`src/rtl/dmem_port_arbiter.sv`:
```
// Shares the processor-to-memory bus between a committed-store queue, load reads
// and fetch reads. It also tracks outstanding read tags so returned data reaches its owner.
module dmem_port_arbiter #(
  parameter int unsigned SQ_DEPTH     = 4,
  parameter int unsigned STARVE_LIMIT = 8,
  parameter int unsigned XLEN         = 32,
  parameter int unsigned MEM_SIZE_W   = 2
) (
  input  logic                  clock,
  input  logic                  reset,

  input  logic                  st_valid,
  input  logic [XLEN-1:0]       st_addr,
  input  logic [XLEN-1:0]       st_data,
  input  logic [MEM_SIZE_W-1:0] st_size,
  output logic                  st_ready,

  input  logic                  ld_req,
  input  logic [XLEN-1:0]       ld_addr,
  input  logic [MEM_SIZE_W-1:0] ld_size,
  output logic                  ld_grant,
  output logic                  ld_data_valid,
  output logic [63:0]           ld_data,
  input  logic                  ld_squash,

  input  logic                  if_req,
  input  logic [XLEN-1:0]       if_addr,
  output logic                  if_grant,
  output logic                  if_data_valid,
  output logic [63:0]           if_data,

  output logic                  sq_empty,

  output logic [1:0]            proc2mem_command,
  output logic [XLEN-1:0]       proc2mem_addr,
  output logic [63:0]           proc2mem_data,
  output logic [MEM_SIZE_W-1:0] proc2mem_size,
  input  logic [3:0]            mem2proc_response,
  input  logic [63:0]           mem2proc_data,
  input  logic [3:0]            mem2proc_tag
);

  localparam int unsigned PTR_W = (SQ_DEPTH > 1) ? $clog2(SQ_DEPTH) : 1;
  localparam int unsigned CNT_W = PTR_W + 1;
  localparam int unsigned STV_W = $clog2(STARVE_LIMIT + 1);

  // Fetch always reads a full doubleword.
  localparam logic [MEM_SIZE_W-1:0] FETCH_SIZE = '1;

  typedef enum logic [1:0] {
    BUS_NONE  = 2'h0,
    BUS_LOAD  = 2'h1,
    BUS_STORE = 2'h2
  } bus_cmd_t;

  typedef enum logic [1:0] {
    OWN_NONE,
    OWN_LOAD,
    OWN_FETCH,
    OWN_DROPPED
  } owner_t;

  typedef enum logic [1:0] {
    SEL_NONE,
    SEL_STORE,
    SEL_LOAD,
    SEL_FETCH
  } sel_t;

  logic [XLEN-1:0]       sq_addr [SQ_DEPTH];
  logic [XLEN-1:0]       sq_data [SQ_DEPTH];
  logic [MEM_SIZE_W-1:0] sq_size [SQ_DEPTH];

  logic [PTR_W-1:0] head;
  logic [PTR_W-1:0] tail;
  logic [CNT_W-1:0] count;
  logic [STV_W-1:0] starve;

  owner_t owner      [16];
  owner_t owner_next [16];
  owner_t ret_owner;

  logic     full;
  logic     nonempty;
  logic     starved;
  logic     hazard;
  logic     accepted;
  logic     push;
  logic     pop;
  sel_t     sel;
  bus_cmd_t cmd;

  assign full     = (count == CNT_W'(SQ_DEPTH));
  assign nonempty = (count != '0);
  assign starved  = (starve >= STV_W'(STARVE_LIMIT));
  assign accepted = (mem2proc_response != 4'h0);

  assign st_ready = reset && (count < CNT_W'(SQ_DEPTH));
  assign sq_empty = !reset || !nonempty;
  assign push     = st_valid && st_ready;

  // A load may not pass any queued store to the same doubleword.
  always_comb begin
    hazard = 1'b0;
    for (int unsigned i = 0; i < SQ_DEPTH; i++) begin
      if ({1'b0, PTR_W'(i) - head} < count &&
          sq_addr[PTR_W'(i)][XLEN-1:3] == ld_addr[XLEN-1:3]) begin
        hazard = 1'b1;
      end
    end
  end

  // A hazarded load hands its priority slot to the store head, which is what clears the hazard.
  always_comb begin
    sel = SEL_NONE;
    if (reset) begin
      if (nonempty && (full || starved)) begin
        sel = SEL_STORE;
      end else if (ld_req) begin
        sel = hazard ? SEL_STORE : SEL_LOAD;
      end else if (if_req) begin
        sel = SEL_FETCH;
      end else if (nonempty) begin
        sel = SEL_STORE;
      end
    end
  end

  always_comb begin
    cmd           = BUS_NONE;
    proc2mem_addr = '0;
    proc2mem_data = '0;
    proc2mem_size = '0;
    unique case (sel)
      SEL_STORE: begin
        cmd                      = BUS_STORE;
        proc2mem_addr            = sq_addr[head];
        proc2mem_data[XLEN-1:0]  = sq_data[head];
        proc2mem_size            = sq_size[head];
      end
      SEL_LOAD: begin
        cmd           = BUS_LOAD;
        proc2mem_addr = ld_addr;
        proc2mem_size = ld_size;
      end
      SEL_FETCH: begin
        cmd           = BUS_LOAD;
        proc2mem_addr = if_addr;
        proc2mem_size = FETCH_SIZE;
      end
      default: ;
    endcase
  end

  assign proc2mem_command = cmd;
  assign ld_grant         = (sel == SEL_LOAD)  && accepted;
  assign if_grant         = (sel == SEL_FETCH) && accepted;
  assign pop              = (sel == SEL_STORE) && accepted;

  assign ret_owner     = owner[mem2proc_tag];
  assign ld_data_valid = reset && (mem2proc_tag != 4'h0) && (ret_owner == OWN_LOAD);
  assign if_data_valid = reset && (mem2proc_tag != 4'h0) && (ret_owner == OWN_FETCH);
  assign ld_data       = ld_data_valid ? mem2proc_data : '0;
  assign if_data       = if_data_valid ? mem2proc_data : '0;

  // Return clears first, squash then drops live loads, and a fresh grant overrides both.
  always_comb begin
    for (int unsigned t = 0; t < 16; t++) begin
      owner_next[t] = owner[t];
      if (mem2proc_tag != 4'h0 && mem2proc_tag == 4'(t)) begin
        owner_next[t] = OWN_NONE;
      end
      if (ld_squash && owner_next[t] == OWN_LOAD) begin
        owner_next[t] = OWN_DROPPED;
      end
      if (ld_grant && mem2proc_response == 4'(t)) begin
        owner_next[t] = ld_squash ? OWN_DROPPED : OWN_LOAD;
      end
      if (if_grant && mem2proc_response == 4'(t)) begin
        owner_next[t] = OWN_FETCH;
      end
    end
  end

  always_ff @(posedge clock) begin
    if (push) begin
      sq_addr[tail] <= st_addr;
      sq_data[tail] <= st_data;
      sq_size[tail] <= st_size;
    end
  end

  always_ff @(posedge clock) begin
    if (!reset) begin
      head   <= '0;
      tail   <= '0;
      count  <= '0;
      starve <= '0;
      for (int unsigned t = 0; t < 16; t++) begin
        owner[t] <= OWN_NONE;
      end
    end else begin
      if (push) begin
        tail <= tail + PTR_W'(1);
      end
      if (pop) begin
        head <= head + PTR_W'(1);
      end
      count <= count + CNT_W'(push) - CNT_W'(pop);
      if (!nonempty || pop) begin
        starve <= '0;
      end else if (!starved) begin
        starve <= starve + STV_W'(1);
      end
      for (int unsigned t = 0; t < 16; t++) begin
        owner[t] <= owner_next[t];
      end
    end
  end

endmodule
```
`config.mk`:
```
export PLATFORM = ihp-sg13g2
export DESIGN_NAME = dmem_port_arbiter
export DESIGN_NICKNAME = d
export VERILOG_FILES = /design/src/rtl/dmem_port_arbiter.sv
export SDC_FILE = /design/constraint.sdc
export NUM_CORES = 1
export LEC_CHECK = 0
export BUFFER_PORTS_ARGS = -buffer_cell sg13g2_buf_2
export CAP_MARGIN = 40
export CORE_ASPECT_RATIO = 0.75
export CORE_MARGIN = 24
export CORE_UTILIZATION = 50
export DETAILED_ROUTE_END_ITERATION = 10
export HOLD_SLACK_MARGIN = 0.06
export PLACE_DENSITY = 0.77
export SLEW_MARGIN = 20
export SYNTH_ARGS = -nofsm -noshare
export SYNTH_HDL_FRONTEND = slang
export SYNTH_SLANG_ARGS = --single-unit
```
`constraint.sdc`:
```
create_clock -name clock -period 2.15 [get_ports clock]
set_clock_uncertainty 0.15 [all_clocks]
set_input_delay 0.3225 -clock clock [delete_from_list [all_inputs] [get_ports clock]]
set_output_delay 0.3225 -clock clock [all_outputs]
set_load 0.03 [all_outputs]
```
After elaboration in Yosys (flattened, before gate mapping)
Memory sizes are Yosys's and may differ from the RTL's. A register that Yosys moved wholly into a read port is not among the register bits.
Cells that the tools add are included.
- memories kept: 4
- bits in registers: 11
- bits in writable memories: 296
- bits of input ports: 210
- output and inout port bits: 234
- logic and storage cells: 292
- memories (memory ; depth ; width ; rd ports ; clocked after memory_dff ; write ports ; RTL line ; source):
    sq_addr ; 4 ; 32 ; 5 ; 1 ; 1 ; 70 ; logic [XLEN-1:0] sq_addr [SQ_DEPTH];
    sq_data ; 4 ; 32 ; 1 ; 1 ; 1 ; 71 ; logic [XLEN-1:0] sq_data [SQ_DEPTH];
    owner ; 16 ; 2 ; 17 ; 0 ; 16 ; 79 ; owner_t owner [16];
    sq_size ; 4 ; 2 ; 1 ; 1 ; 1 ; 72 ; logic [MEM_SIZE_W-1:0] sq_size [SQ_DEPTH];
- equality and inequality tests: 56
- reduce and logical (&&, ||, !) cells: 89
- add/sub/neg operators: 9
- bitwise operators: 17
- $lt $le $gt $ge: 6
- mux-type cells: 107
- operators by type and width (operator ; number):
    $mux W2 ; 92
    $mux W64 ; 2
    $eq A29 B29 Y1 ; 4
    $pmux W32 S3 ; 1
    $logic_and A1 B1 Y1 ; 77
    $eq A4 B4 Y1 const B ; 16
    $eq A2 B1 Y1 const B ; 18
    $eq A4 B3 Y1 const B ; 8
    $mux W32 ; 1
    $eq A4 B2 Y1 const B ; 4
    $or A1 B1 Y1 ; 16
    $lt A2 B3 Y1 ; 4
    $mux W1 ; 9
    $eq A4 B1 Y1 const B ; 2
    $logic_not A4 Y1 ; 2
    $reduce_bool A4 Y1 ; 2
    $eq A2 B2 Y1 const B ; 3
    $pmux W2 S3 ; 1
    $add A2 B1 Y2 const B ; 2
    $add A4 B1 Y4 const B ; 1
    $ge A4 B4 Y1 const B ; 1
    $pmux W2 S2 ; 1
    $reduce_or A2 Y1 ; 2
    $sub A1 B2 Y2 const A ; 2
    9 further kinds ; 13

Logic depth before layout (Yosys ltp)
Gate-level depths: netlist of the first run.
- depth in word-level cells: 17
- depth in mapped cells: 14

Worst setup path before layout of the first run
No wires, ideal clock.
- kind: input to output
- from: in ld_addr[19]
- to: out proc2mem_data[22]
- data arrival time: 1.634 ns
- stages on the path: 12
- path buffers: 5
- slack: 0.043 ns
- path through: buf_4 > xor2_1 > nor4_1 > nand4_1 > or4_1 > and3_1 > buf_4 > a21oi_1 > buf_4 > buf_8 > buf_8 > and2_1
- longest elaborated chain between the ends: 12
- RTL lines (element ; RTL line ; source):
    start, declared ; 19 ; input logic [XLEN-1:0] ld_addr,
    $eq A29 B29 Y1 ; 107 ; sq_addr[PTR_W'(i)][XLEN-1:3] == ld_addr[XLEN-1:3]) begin
    $logic_and A1 B1 Y1 ; 106 ; if ({1'b0, PTR_W'(i) - head} < count &&
    $mux W1 (3 in a row) ; 106 ;
    $mux W1 (*) ; 106 ;
    $mux W2 (*) ; 120 ; sel = hazard ? SEL_STORE : SEL_LOAD;
    $mux W2 (*) ; 119 ; end else if (ld_req) begin
    $mux W2 (*) ; 117 ; if (nonempty && (full || starved)) begin
    $mux W2 (*) ; 116 ; if (reset) begin
    $eq A2 B1 Y1 (*) ; 134 ; unique case (sel)
    $mux W32 (*) ; 134 ;
    end, declared ; 36 ; output logic [63:0] proc2mem_data,
Every way passes the cells marked *; elsewhere a longest branch is shown, timed or not.

Final worst setup path of the first run
- from: in ld_addr[27]
- to: out proc2mem_addr[26]
- longest elaborated chain between the ends: 12
- RTL lines (element ; RTL line ; source):
    $eq A29 B29 Y1 ; 107 ;
    $logic_and A1 B1 Y1 ; 106 ;
    $mux W1 (3 in a row) ; 106 ;
    $mux W1 (*) ; 106 ;
    $mux W2 (*) ; 120 ;
    $mux W2 (*) ; 119 ;
    $mux W2 (*) ; 117 ;
    $mux W2 (*) ; 116 ;
    $eq A2 B2 Y1 / $eq A2 B1 Y1 (equally long branches) ; 134 ;
    $pmux W32 S3 (*) ; 134 ;
    end, declared ; 35 ; output logic [XLEN-1:0] proc2mem_addr,
Marks and branches as above.

==> results of run 1 <==
## how the worst min path moves through the flow
| stage | slack [ps] | end |
|---|---|---|
| 2_1_floorplan | 140 | owner[4][0] |
| 3_3_place_gp | 160 | sq_addr[1][1] |
| 3_5_place_dp | 160 | sq_data[2][15] |
| 4_1_cts | 80 | sq_addr[0][19] |
| 5_1_grt | 70 | sq_data[1][12] |
| 6_report | 120 | sq_addr[2][17] |
## logic make-up after synthesis
kind of cell | after synthesis | synth area share, %
AOI/OAI and AO/OA | 130 | 4.51
DFF | 307 | 47.3
and+or+nand+nor | 403 | 11.4
muxes | 343 | 24.2
xor gates and xnor gates | 124 | 5.66
buffers and inverters | 201 | 6.92
other | 2 | 0.0456
## area by class of cell
cell class / instances / area share, %
clock buffers: 50 / 5.35
tie cells: 339 / 5.80
flip-flops and latches: 307 / 35.5
multi-input cells: 1000 / 34.8
inverters: 10 / 0.133
repair buffers: 676 / 18.4
## metal layers
metal,global-route usage [%],wire length (µm)
Metal4,0.0372,1970
Metal5,0.0635,155
Metal2,26.2,41000
Metal3,20.3,40600
## stage by stage
| step | TNS, ps | cell area [µm²] | hold slack [ps] | power, µW | std cells |
|---|---|---|---|---|---|
| 6_report | -21450 | 42400 | 121 | 20200 | 2382 |
| 5_1_grt | -29420 | 42400 | 70.8 | 20900 | 2382 |
| 4_1_cts | -19220 | 41700 | 76.1 | 20100 | 2376 |
| 3_5_place_dp | -44850 | 38100 | 159 | 14700 | 2318 |
| 3_3_place_gp | -32920 | 38100 | 158 | 14600 | 2317 |
| 2_1_floorplan | 0 | 34300 | 140 | 13400 | 1847 |
## flip-flops by register name, indices dropped and copies added, names as in the netlist, named ones only
name     count
count        3
head         2
owner       30
sq_addr    128
sq_data    128
sq_size      8
starve       4
tail         2
## cells in the final DEF (no fill, tap or decap), types with 37 or more instances in the layout
cell and count:
and2_1 166, buf_1 162, buf_16 61, buf_2 367, buf_4 45, buf_8 91
dfrbpq_1 295, mux2_1 269, mux4_1 74, nand2_1 72, tiehi 307, xnor2_1 37
xor2_1 87
## report_power, final
part           internal (µW)  total (µW)  switching (µW)
registers              10200       11000             825
clock network           3380        5120            1740
logic                   2340        4110            1760
total                  15900       20200            4330
## repair_timing
item | in CTS | in global routing
gates resized for setup | 177 | 104
setup buffers | 13 | 11
endpoints found under the setup margin | 133 | 198
pin swaps | 58 | 55
endpoints found under the hold margin | 0 | 0
==> flow_summary_export.csv, run 1 <==
group,metric,value,unit
floorplanning,initial_core_util,50.8,%
floorplanning,num_io_pins,444,
critical_path,crit_path_max_fanout,3,
placement,port_buffers,411,
critical_path,r2r_cells,12,
clock_tree,cts_tree,"done",
clock_tree,clk_pin_slew,30,ps
critical_path,path_delay_family,"simple AND/OR/NAND/NOR gates",
floorplanning,die-area,90400,µm²
finish,fill_cells,2729,
route,vias,14000,
timing,setup_viol,84,
floorplanning,dieWidth,339,µm
floorplanning,core_region_area,62700,µm²
hold_path,worstHoldPathType,"input pin to register",
yosys,yosysWarnings,1,
critical_path,reg2reg_to,"owner[12][1]",
pwr,leakage,1.65,µW
floorplanning,tapCellCount,0,
route,wire_per_inst,35.2,µm
timing,max-slew-margin-rel,83.1,%
yosys,yosys-top-cells-area,"dfrbpq_1, mux2_1, mux4_1",
floorplanning,rows,57,
finish,layout.nets,2592,
global_routing,overflow,0,
route,drc,0,
hold_path,worstHoldStart,"st_addr[17]",
clock_tree,clock-sinks,307,
yosys,syn-instance-count,1510,
timing,max_freq,398,MHz
critical_path,worstPathCellList,"buf_2 > buf_8 > xor2_1 > nor4_2 > nand4_1 > nor3_2 > or2_2 > nor3_2 > buf_8 > a22oi_1 > buf_4 > nand2_2 > buf_8",
critical_path,crit_path_frequent_cell,"buf_8",
finish,multi_input_area,14800,µm²
yosys,synth_ff_type,"dfrbpq_1",
clock_tree,cts_max_path_buffers,3,
yosys,syn_area_per_cell,21.1,µm²
route,dr.pass1.iters,4,
timing,maxSlewViolCount,0,
timing,drv_fanout,0,
global_routing,grt_pass1_wl,120000,µm
critical_path,end_kind,"output port",
clock_tree,clockRootBuffer,"buf_16",
yosys,yosys.cell_types.count,36,
pwr,p_per_area,477,nW/µm²
critical_path,r2r_start,"sq_addr[2][26]",
yosys,syn_area,31800,µm²
clock_tree,clk_latency,270,ps
finish,syn2layout_area_growth,33.4,%
finish,num_antenna_cells,0,
clock_tree,ctsHtreeMaxLevel,3,
critical_path,endpoint,"proc2mem_addr[26]",
timing,finalHoldViolCount,0,
yosys,synth_most_common_cell,"dfrbpq_1",
clock_tree,hold_buffers,0,
yosys,ys_ff_latch,307,
critical_path,cp.depth,13,
floorplanning,dieHeight,266,µm
global_routing,grt_max_degree,9,
critical_path,ff2ff_setup_slack,-40,ps
global_routing,grt_pass1_vias,14800,
placement,hpwl,66300,µm
critical_path,critPathLaunchType,"input pin",
global_routing,grt_antenna_before_repair,0,
yosys,ys_seq_area_share,47.3,%
finish,register_area,15100,µm²
critical_path,critPathMaxStageDelay,270,ps
timing,postLayoutSetupSlackWorst,-362,ps
route,drt_iter0_drc,774,
critical_path,cp_num_buf_inv,5,
yosys,synth_commonest_cells,"dfrbpq_1, mux2_1, and2_1",
placement,globalplace.congestion,0.709,
pwr,ir_drop,0.00762,V
yosys,synth_area_leader_cell,"dfrbpq_1",
critical_path,criticalPathCategory,"input pin to output port",
critical_path,arrival,2040,ps
timing,fin_crit,2510,ps
timing,rsz0062_at_grt,"yes",
placement,pre_cts_slack,-568,ps
run,drv_cap,0,
timing,min_period_over_period,117,%
critical_path,critPathSlowestCell,"nand4_1",
run_status,violations,"setup timing",
global_routing,track_usage,11.5,%
critical_path,critical_path_required,1680,ps
timing,worstMarginPinSlew,423,ps
route,ant_nets,0,
run_status,status,"finished, violations left",
clock_tree,cts-buffers-inserted,48,
route,viasPerCell,5.86,
finish,final_core_util,67.7,%
route,routed_wl,83700,µm
finish,drive_gt1_share,26.7,%
critical_path,critPathLaunch,"ld_addr[27]",
yosys,yosysTopAreaCellShare,47.3,%
hold_path,min_path_cells,2,
Note: power is estimated with default switching activity, not from simulation.
==> inputs of run 2 (changes only) <==
--- a/config.mk
+++ b/config.mk
@@ -11,6 +11,7 @@
 export CORE_MARGIN = 24
 export CORE_UTILIZATION = 50
 export DETAILED_ROUTE_END_ITERATION = 10
+export GPL_TIMING_DRIVEN = 0
 export HOLD_SLACK_MARGIN = 0.06
 export PLACE_DENSITY = 0.77
 export SLEW_MARGIN = 20
==> run 2 against run 1 <==
  * The run still ends with setup timing unresolved
  * First-iteration DRC count is 57% higher
  * Combinational power is 3% higher
  * Sequential share of layout area is 3.2 points lower
  * Cell count is 1.8% higher
  * Routed wire length is 18% higher
  * Clock-buffer cell count stayed put
  * Register-to-register slack worse by 130 ps
  * Largest power group unchanged
==> flow_summary_export.csv, run 2 (synthesized netlist as in run 1, its figures left out) <==
group,metric,value,unit
run_status,status,"finished, violations left",
run_status,violations,"setup timing",
clock_tree,cts_max_path_buffers,3,
pwr,comb_power_share,20.7,%
finish,top_regs,"sq_addr: 128 flops, sq_data: 128 flops, owner: 30 flops",
clock_tree,cts_tree,"done",
critical_path,critical_path_required,1680,ps
placement,hpwl,70200,µm
finish,final_cell_count_no_fill,2426,
placement,pre_cts_slack,-1130,ps
run,drv_cap,0,
route,drt_iter0_drc,1215,
timing,drv_fanout,0,
floorplanning,num_io_pins,444,
floorplanning,dieWidth,339,µm
finish,layout_commonest_cell,"tiehi",
clock_tree,clock-sinks,307,
timing,fin_crit,2860,ps
floorplanning,initial_core_util,50.8,%
global_routing,track_usage,13.0,%
pwr,p_per_area,436,nW/µm²
timing,maxSlewViolCount,0,
route,routed_wl,98700,µm
timing,max-slew-margin-rel,80.1,%
pwr,clkPwrFrac,25.3,%
floorplanning,dieHeight,266,µm
timing,finalHoldViolCount,0,
floorplanning,rows,57,
pwr,internal_power,16000,µW
placement,postPlaceCellArea,38300,µm²
pwr,p_sw_share,21.2,%
global_routing,overflow,0,
finish,num_antenna_cells,0,
placement,globalplace.congestion,0.722,
critical_path,ff2ff_setup_slack,-170,ps
timing,min_period_over_period,133,%
finish,layout.nets,2636,
clock_tree,clk_latency,270,ps
pwr,ir_drop,0.0152,V
hold_path,worstHoldPathType,"input pin to register",
critical_path,end_kind,"output port",
placement,port_buffers,372,
route,wire_per_inst,40.7,µm
clock_tree,cts-buffers-inserted,48,
finish,final_cell_mix,"tiehi, dfrbpq_1, mux2_1",
global_routing,grt_pass1_wl,133000,µm
critical_path,crit_path_max_fanout,4,
pwr,p_seq_share,54.0,%
global_routing,grt_antenna_before_repair,0,
route,viasPerCell,6.17,
clock_tree,clk_pin_slew,30,ps
timing,worstMarginPinSlew,499,ps
global_routing,grt_max_degree,11,
finish,syn2layout_area_growth,46.7,%
floorplanning,core_region_area,62700,µm²
timing,rsz0062_at_grt,"yes",
floorplanning,tapCellCount,0,
clock_tree,clockRootBuffer,"buf_16",
timing,setup_viol,205,
floorplanning,die-area,90400,µm²
timing,max_freq,349,MHz
global_routing,grt_pass1_vias,15100,
finish,drive_gt1_share,31.0,%
placement,dp.cells,2304,
route,dr.pass1.iters,5,
pwr,leakage,1.56,µW
critical_path,critPathLaunchType,"register",
timing,postLayoutSetupSlackWorst,-713,ps
route,ant_nets,0,
finish,design_area,46700,µm²
finish,final_core_util,74.5,%
clock_tree,ctsHtreeMaxLevel,3,
route,drc,0,
critical_path,arrival,2390,ps
route,vias,15000,
critical_path,criticalPathCategory,"register to output port",
pwr,switchingPower,4320,µW
run 2: cell count changes in the layout (fill, tap and decap cells not counted), sizes merged:
cell	delta
buf	+44
run 2: power groups by stage:
stage | Sequential (µW) | Combinational (µW) | Clock, µW
4_1_cts | 11000 | 3990 | 5160
3_5_place_dp | 11000 | 3520 | 0
5_1_grt | 11100 | 4480 | 5370
2_1_floorplan | 10700 | 2630 | 0
6_report | 11000 | 4220 | 5140
3_3_place_gp | 10900 | 3420 | 0
run 2: through the flow:
step                total power (µW)  hold WS [ps]  setup TNS (ps)
floorplan                      13400           140               0
global placement               14400           158          -42310
detailed placement             14500           159         -134970
CTS                            20100          72.1          -35300
global route                   21000          79.2          -68600
finish                         20400           123          -52670
run 2: repair_timing:
action                     in CTS  in global routing
resized for setup             511                245
setup endpoints to repair     332                337
hold buffers                    0                  0
gates cloned                    0                  0
setup buffers                  59                 52
pin swaps                     123                 84
run 2: final timing paths:
| check | startpoint | cells after the start | end |
|---|---|---|---|
| max | sq_addr[1][14] | 14 | proc2mem_addr[26] |
| min | st_addr[22] | 2 | sq_addr[3][22] |
| max reg2reg | sq_addr[1][14] | 16 | owner[9][1] |
| min reg2reg | sq_data[3][23] | 1 | sq_data[3][23] |
run 2: cell type report:
| type | instances | area, µm² |
|---|---|---|
| fillers | 2324 | 16000 |
| flip-flops and latches | 307 | 15100 |
| multi-input cells | 1000 | 14900 |
| repair buffers | 546 | 9610 |
| tie cells | 339 | 2460 |
| plain buffers | 174 | 2350 |
| clock buffers | 50 | 2270 |
| inverters | 10 | 58.1 |
run 2: worst max-delay path: stages (launching register included):
cell	delay, ps
dfrbpq_1	200
xor2_1	110
nor4_1	290
nand4_1	280
or4_1	260
buf_1	90
nand3_1	60
nor3_2	80
buf_4	90
buf_8	80
buf_16	70
buf_1	70
a22oi_1	190
nand2_1	130
buf_4	120
run 2: layer usage:
metal	global-route usage (%)	vias to the layer above	wire length (µm)
Metal1	-	7090	-
Metal2	31.3	7130	48400
Metal3	21.1	709	43500
Metal4	0.692	38	6340
Metal5	0.112	-	463
==> inputs of run 3 (changes only) <==
==> constraint.sdc (replaced) <==
create_clock -name clock -period 3.3 [get_ports clock]
set_clock_uncertainty 0.15 [all_clocks]
set_input_delay 0.495 -clock clock [delete_from_list [all_inputs] [get_ports clock]]
set_output_delay 0.495 -clock clock [all_outputs]
set_load 0.03 [all_outputs]
==> run 3 against run 2 <==
  * Largest power group unchanged
  * Combinational power is 44% lower
  * Global-route usage fell by 1.3 points
  * The run now ends clean
  * Sequential share of layout area rose by 4.7 points
  * Hold slack better by 41 ps
  * Sequential cell count stayed put
  * Sequential power down 35%
  * Register-to-register slack improved by 1100 ps
  * Clock-buffer cell count is the same
  * Setup slack better by 790 ps
==> flow_summary_export.csv, run 3 (synthesized netlist as in run 1, its figures left out) <==
group,metric,value,unit
critical_path,ff2ff_setup_slack,880,ps
route,vias,13800,
pwr,ir_drop,0.00989,V
finish,syn2layout_area_growth,27.9,%
hold_path,worstHoldPathType,"register to register",
finish,final_core_util,65.0,%
critical_path,end_kind,"output port",
timing,tns,0,ps
finish,drive_gt1_share,23.6,%
finish,top_regs,"sq_addr: 128 flops, sq_data: 128 flops, owner: 30 flops",
clock_tree,ctsHtreeMaxLevel,3,
timing,finalHoldViolCount,0,
floorplanning,dieHeight,266,µm
finish,final_cell_count_no_fill,2360,
pwr,leakage,1.68,µW
route,wire_per_inst,35.9,µm
critical_path,r2r_cells,12,
critical_path,criticalPathCategory,"input pin to output port",
global_routing,grt_pass1_wl,121000,µm
pwr,power.total,12900,µW
clock_tree,clk_latency,270,ps
timing,fin_crit,3220,ps
placement,postPlaceCellArea,38300,µm²
global_routing,track_usage,11.8,%
pwr,p_per_area,316,nW/µm²
route,drt_iter0_drc,736,
floorplanning,core_region_area,62700,µm²
floorplanning,num_io_pins,444,
floorplanning,tapCellCount,0,
placement,globalplace.congestion,0.722,
route,routed_wl,84600,µm
timing,max-slew-margin-rel,79.3,%
pwr,p_sw_share,21.0,%
global_routing,overflow,0,
route,ant_nets,0,
floorplanning,dieWidth,339,µm
finish,num_antenna_cells,0,
timing,max_freq,311,MHz
timing,drv_fanout,0,
run_status,status,"complete, no violations",
floorplanning,die-area,90400,µm²
timing,worstMarginPinSlew,518,ps
finish,layout_commonest_cell,"buf_2",
clock_tree,cts_tree,"done",
critical_path,critPathLaunchType,"input pin",
hold_path,worstHoldStart,"sq_data[3][23]",
timing,setup_viol,0,
route,viasPerCell,5.86,
pwr,internal_power,10200,µW
placement,dp.cells,2304,
pwr,clkPwrFrac,26.0,%
critical_path,critical_path_required,2650,ps
placement,hpwl,70200,µm
pwr,p_seq_share,55.6,%
timing,min_period_over_period,97.6,%
clock_tree,clk_pin_slew,20,ps
global_routing,grt_max_degree,11,
critical_path,reg2reg_to,"sq_addr[1][16]",
critical_path,arrival,2570,ps
pwr,switchingPower,2700,µW
run,drv_cap,0,
critical_path,crit_path_max_fanout,8,
floorplanning,rows,57,
hold_path,min_to,"sq_data[3][23]",
pwr,comb_power_share,18.4,%
critical_path,r2r_start,"count[2]",
route,dr.pass1.iters,5,
finish,layout.nets,2570,
floorplanning,initial_core_util,50.8,%
global_routing,grt_antenna_before_repair,0,
global_routing,grt_pass1_vias,14400,
placement,port_buffers,372,
timing,maxSlewViolCount,0,
clock_tree,clock-sinks,307,
route,drc,0,
finish,final_cell_mix,"buf_2, dfrbpq_1, tiehi",
clock_tree,cts_max_path_buffers,3,
hold_path,min_path_cells,1,
clock_tree,clockRootBuffer,"buf_16",
finish,design_area,40700,µm²
clock_tree,cts-buffers-inserted,48,
run 3: worst max path at each step:
stage | endpoint | from | slack (ps)
after floorplan | proc2mem_data[22] | ld_addr[19] | 850
after global placement | proc2mem_addr[4] | ld_addr[3] | 230
after detailed placement | proc2mem_data[29] | ld_addr[20] | -320
after CTS | proc2mem_addr[4] | count[1] | 40
after global routing | proc2mem_addr[8] | ld_addr[20] | -1
final | proc2mem_addr[5] | ld_addr[16] | 80
run 3: what timing repair did:
action	in CTS	in global routing
resized for setup	10	18
setup buffers	1	3
hold buffers	0	0
setup endpoints to repair	21	32
pin swaps	5	10
run 3: routing by layer:
| metal | vias to the layer above | track usage [%] | wire (µm) |
|---|---|---|---|
| Metal5 | - | 0 | 169 |
| Metal2 | 6504 | 27.1 | 41100 |
| Metal4 | 21 | 0.242 | 2430 |
| Metal3 | 351 | 20.5 | 40900 |
| Metal1 | 6953 | - | - |
run 3: critical path, stage by stage:
cell and delay, ps:
buf_8 70, xnor2_1 110, nand4_1 230, nor4_1 360
nand3_1 220, and3_1 140, buf_4 90, a21oi_1 90
buf_4 130, buf_1 90, buf_8 80, buf_2 140
a22oi_1 150, nand2_1 70, buf_4 120
run 3: through the flow:
step	setup WS [ps]	hold slack, ps
4_1_cts	40.9	168
3_5_place_dp	-321	159
2_1_floorplan	848	140
3_3_place_gp	227	158
5_1_grt	-1.29	169
6_report	80.3	164
run 3: layout make-up:
type	instances	area, µm²
Fill cell	2947	22000
Sequential cell	307	15000
Multi-Input combinational cell	1000	14600
Timing Repair Buffer	463	4110
Tie cell	339	2460
Clock buffer	50	2270
Buffer	191	2150
Inverter	10	54.4
run 3: power groups by stage:
stage	Combinational [µW]	Sequential [µW]	Clock, µW
3_5_place_dp	2300	7180	0
3_3_place_gp	2230	7120	0
5_1_grt	2540	7240	3500
4_1_cts	2330	7140	3360
2_1_floorplan	1710	6980	0
6_report	2370	7150	3340
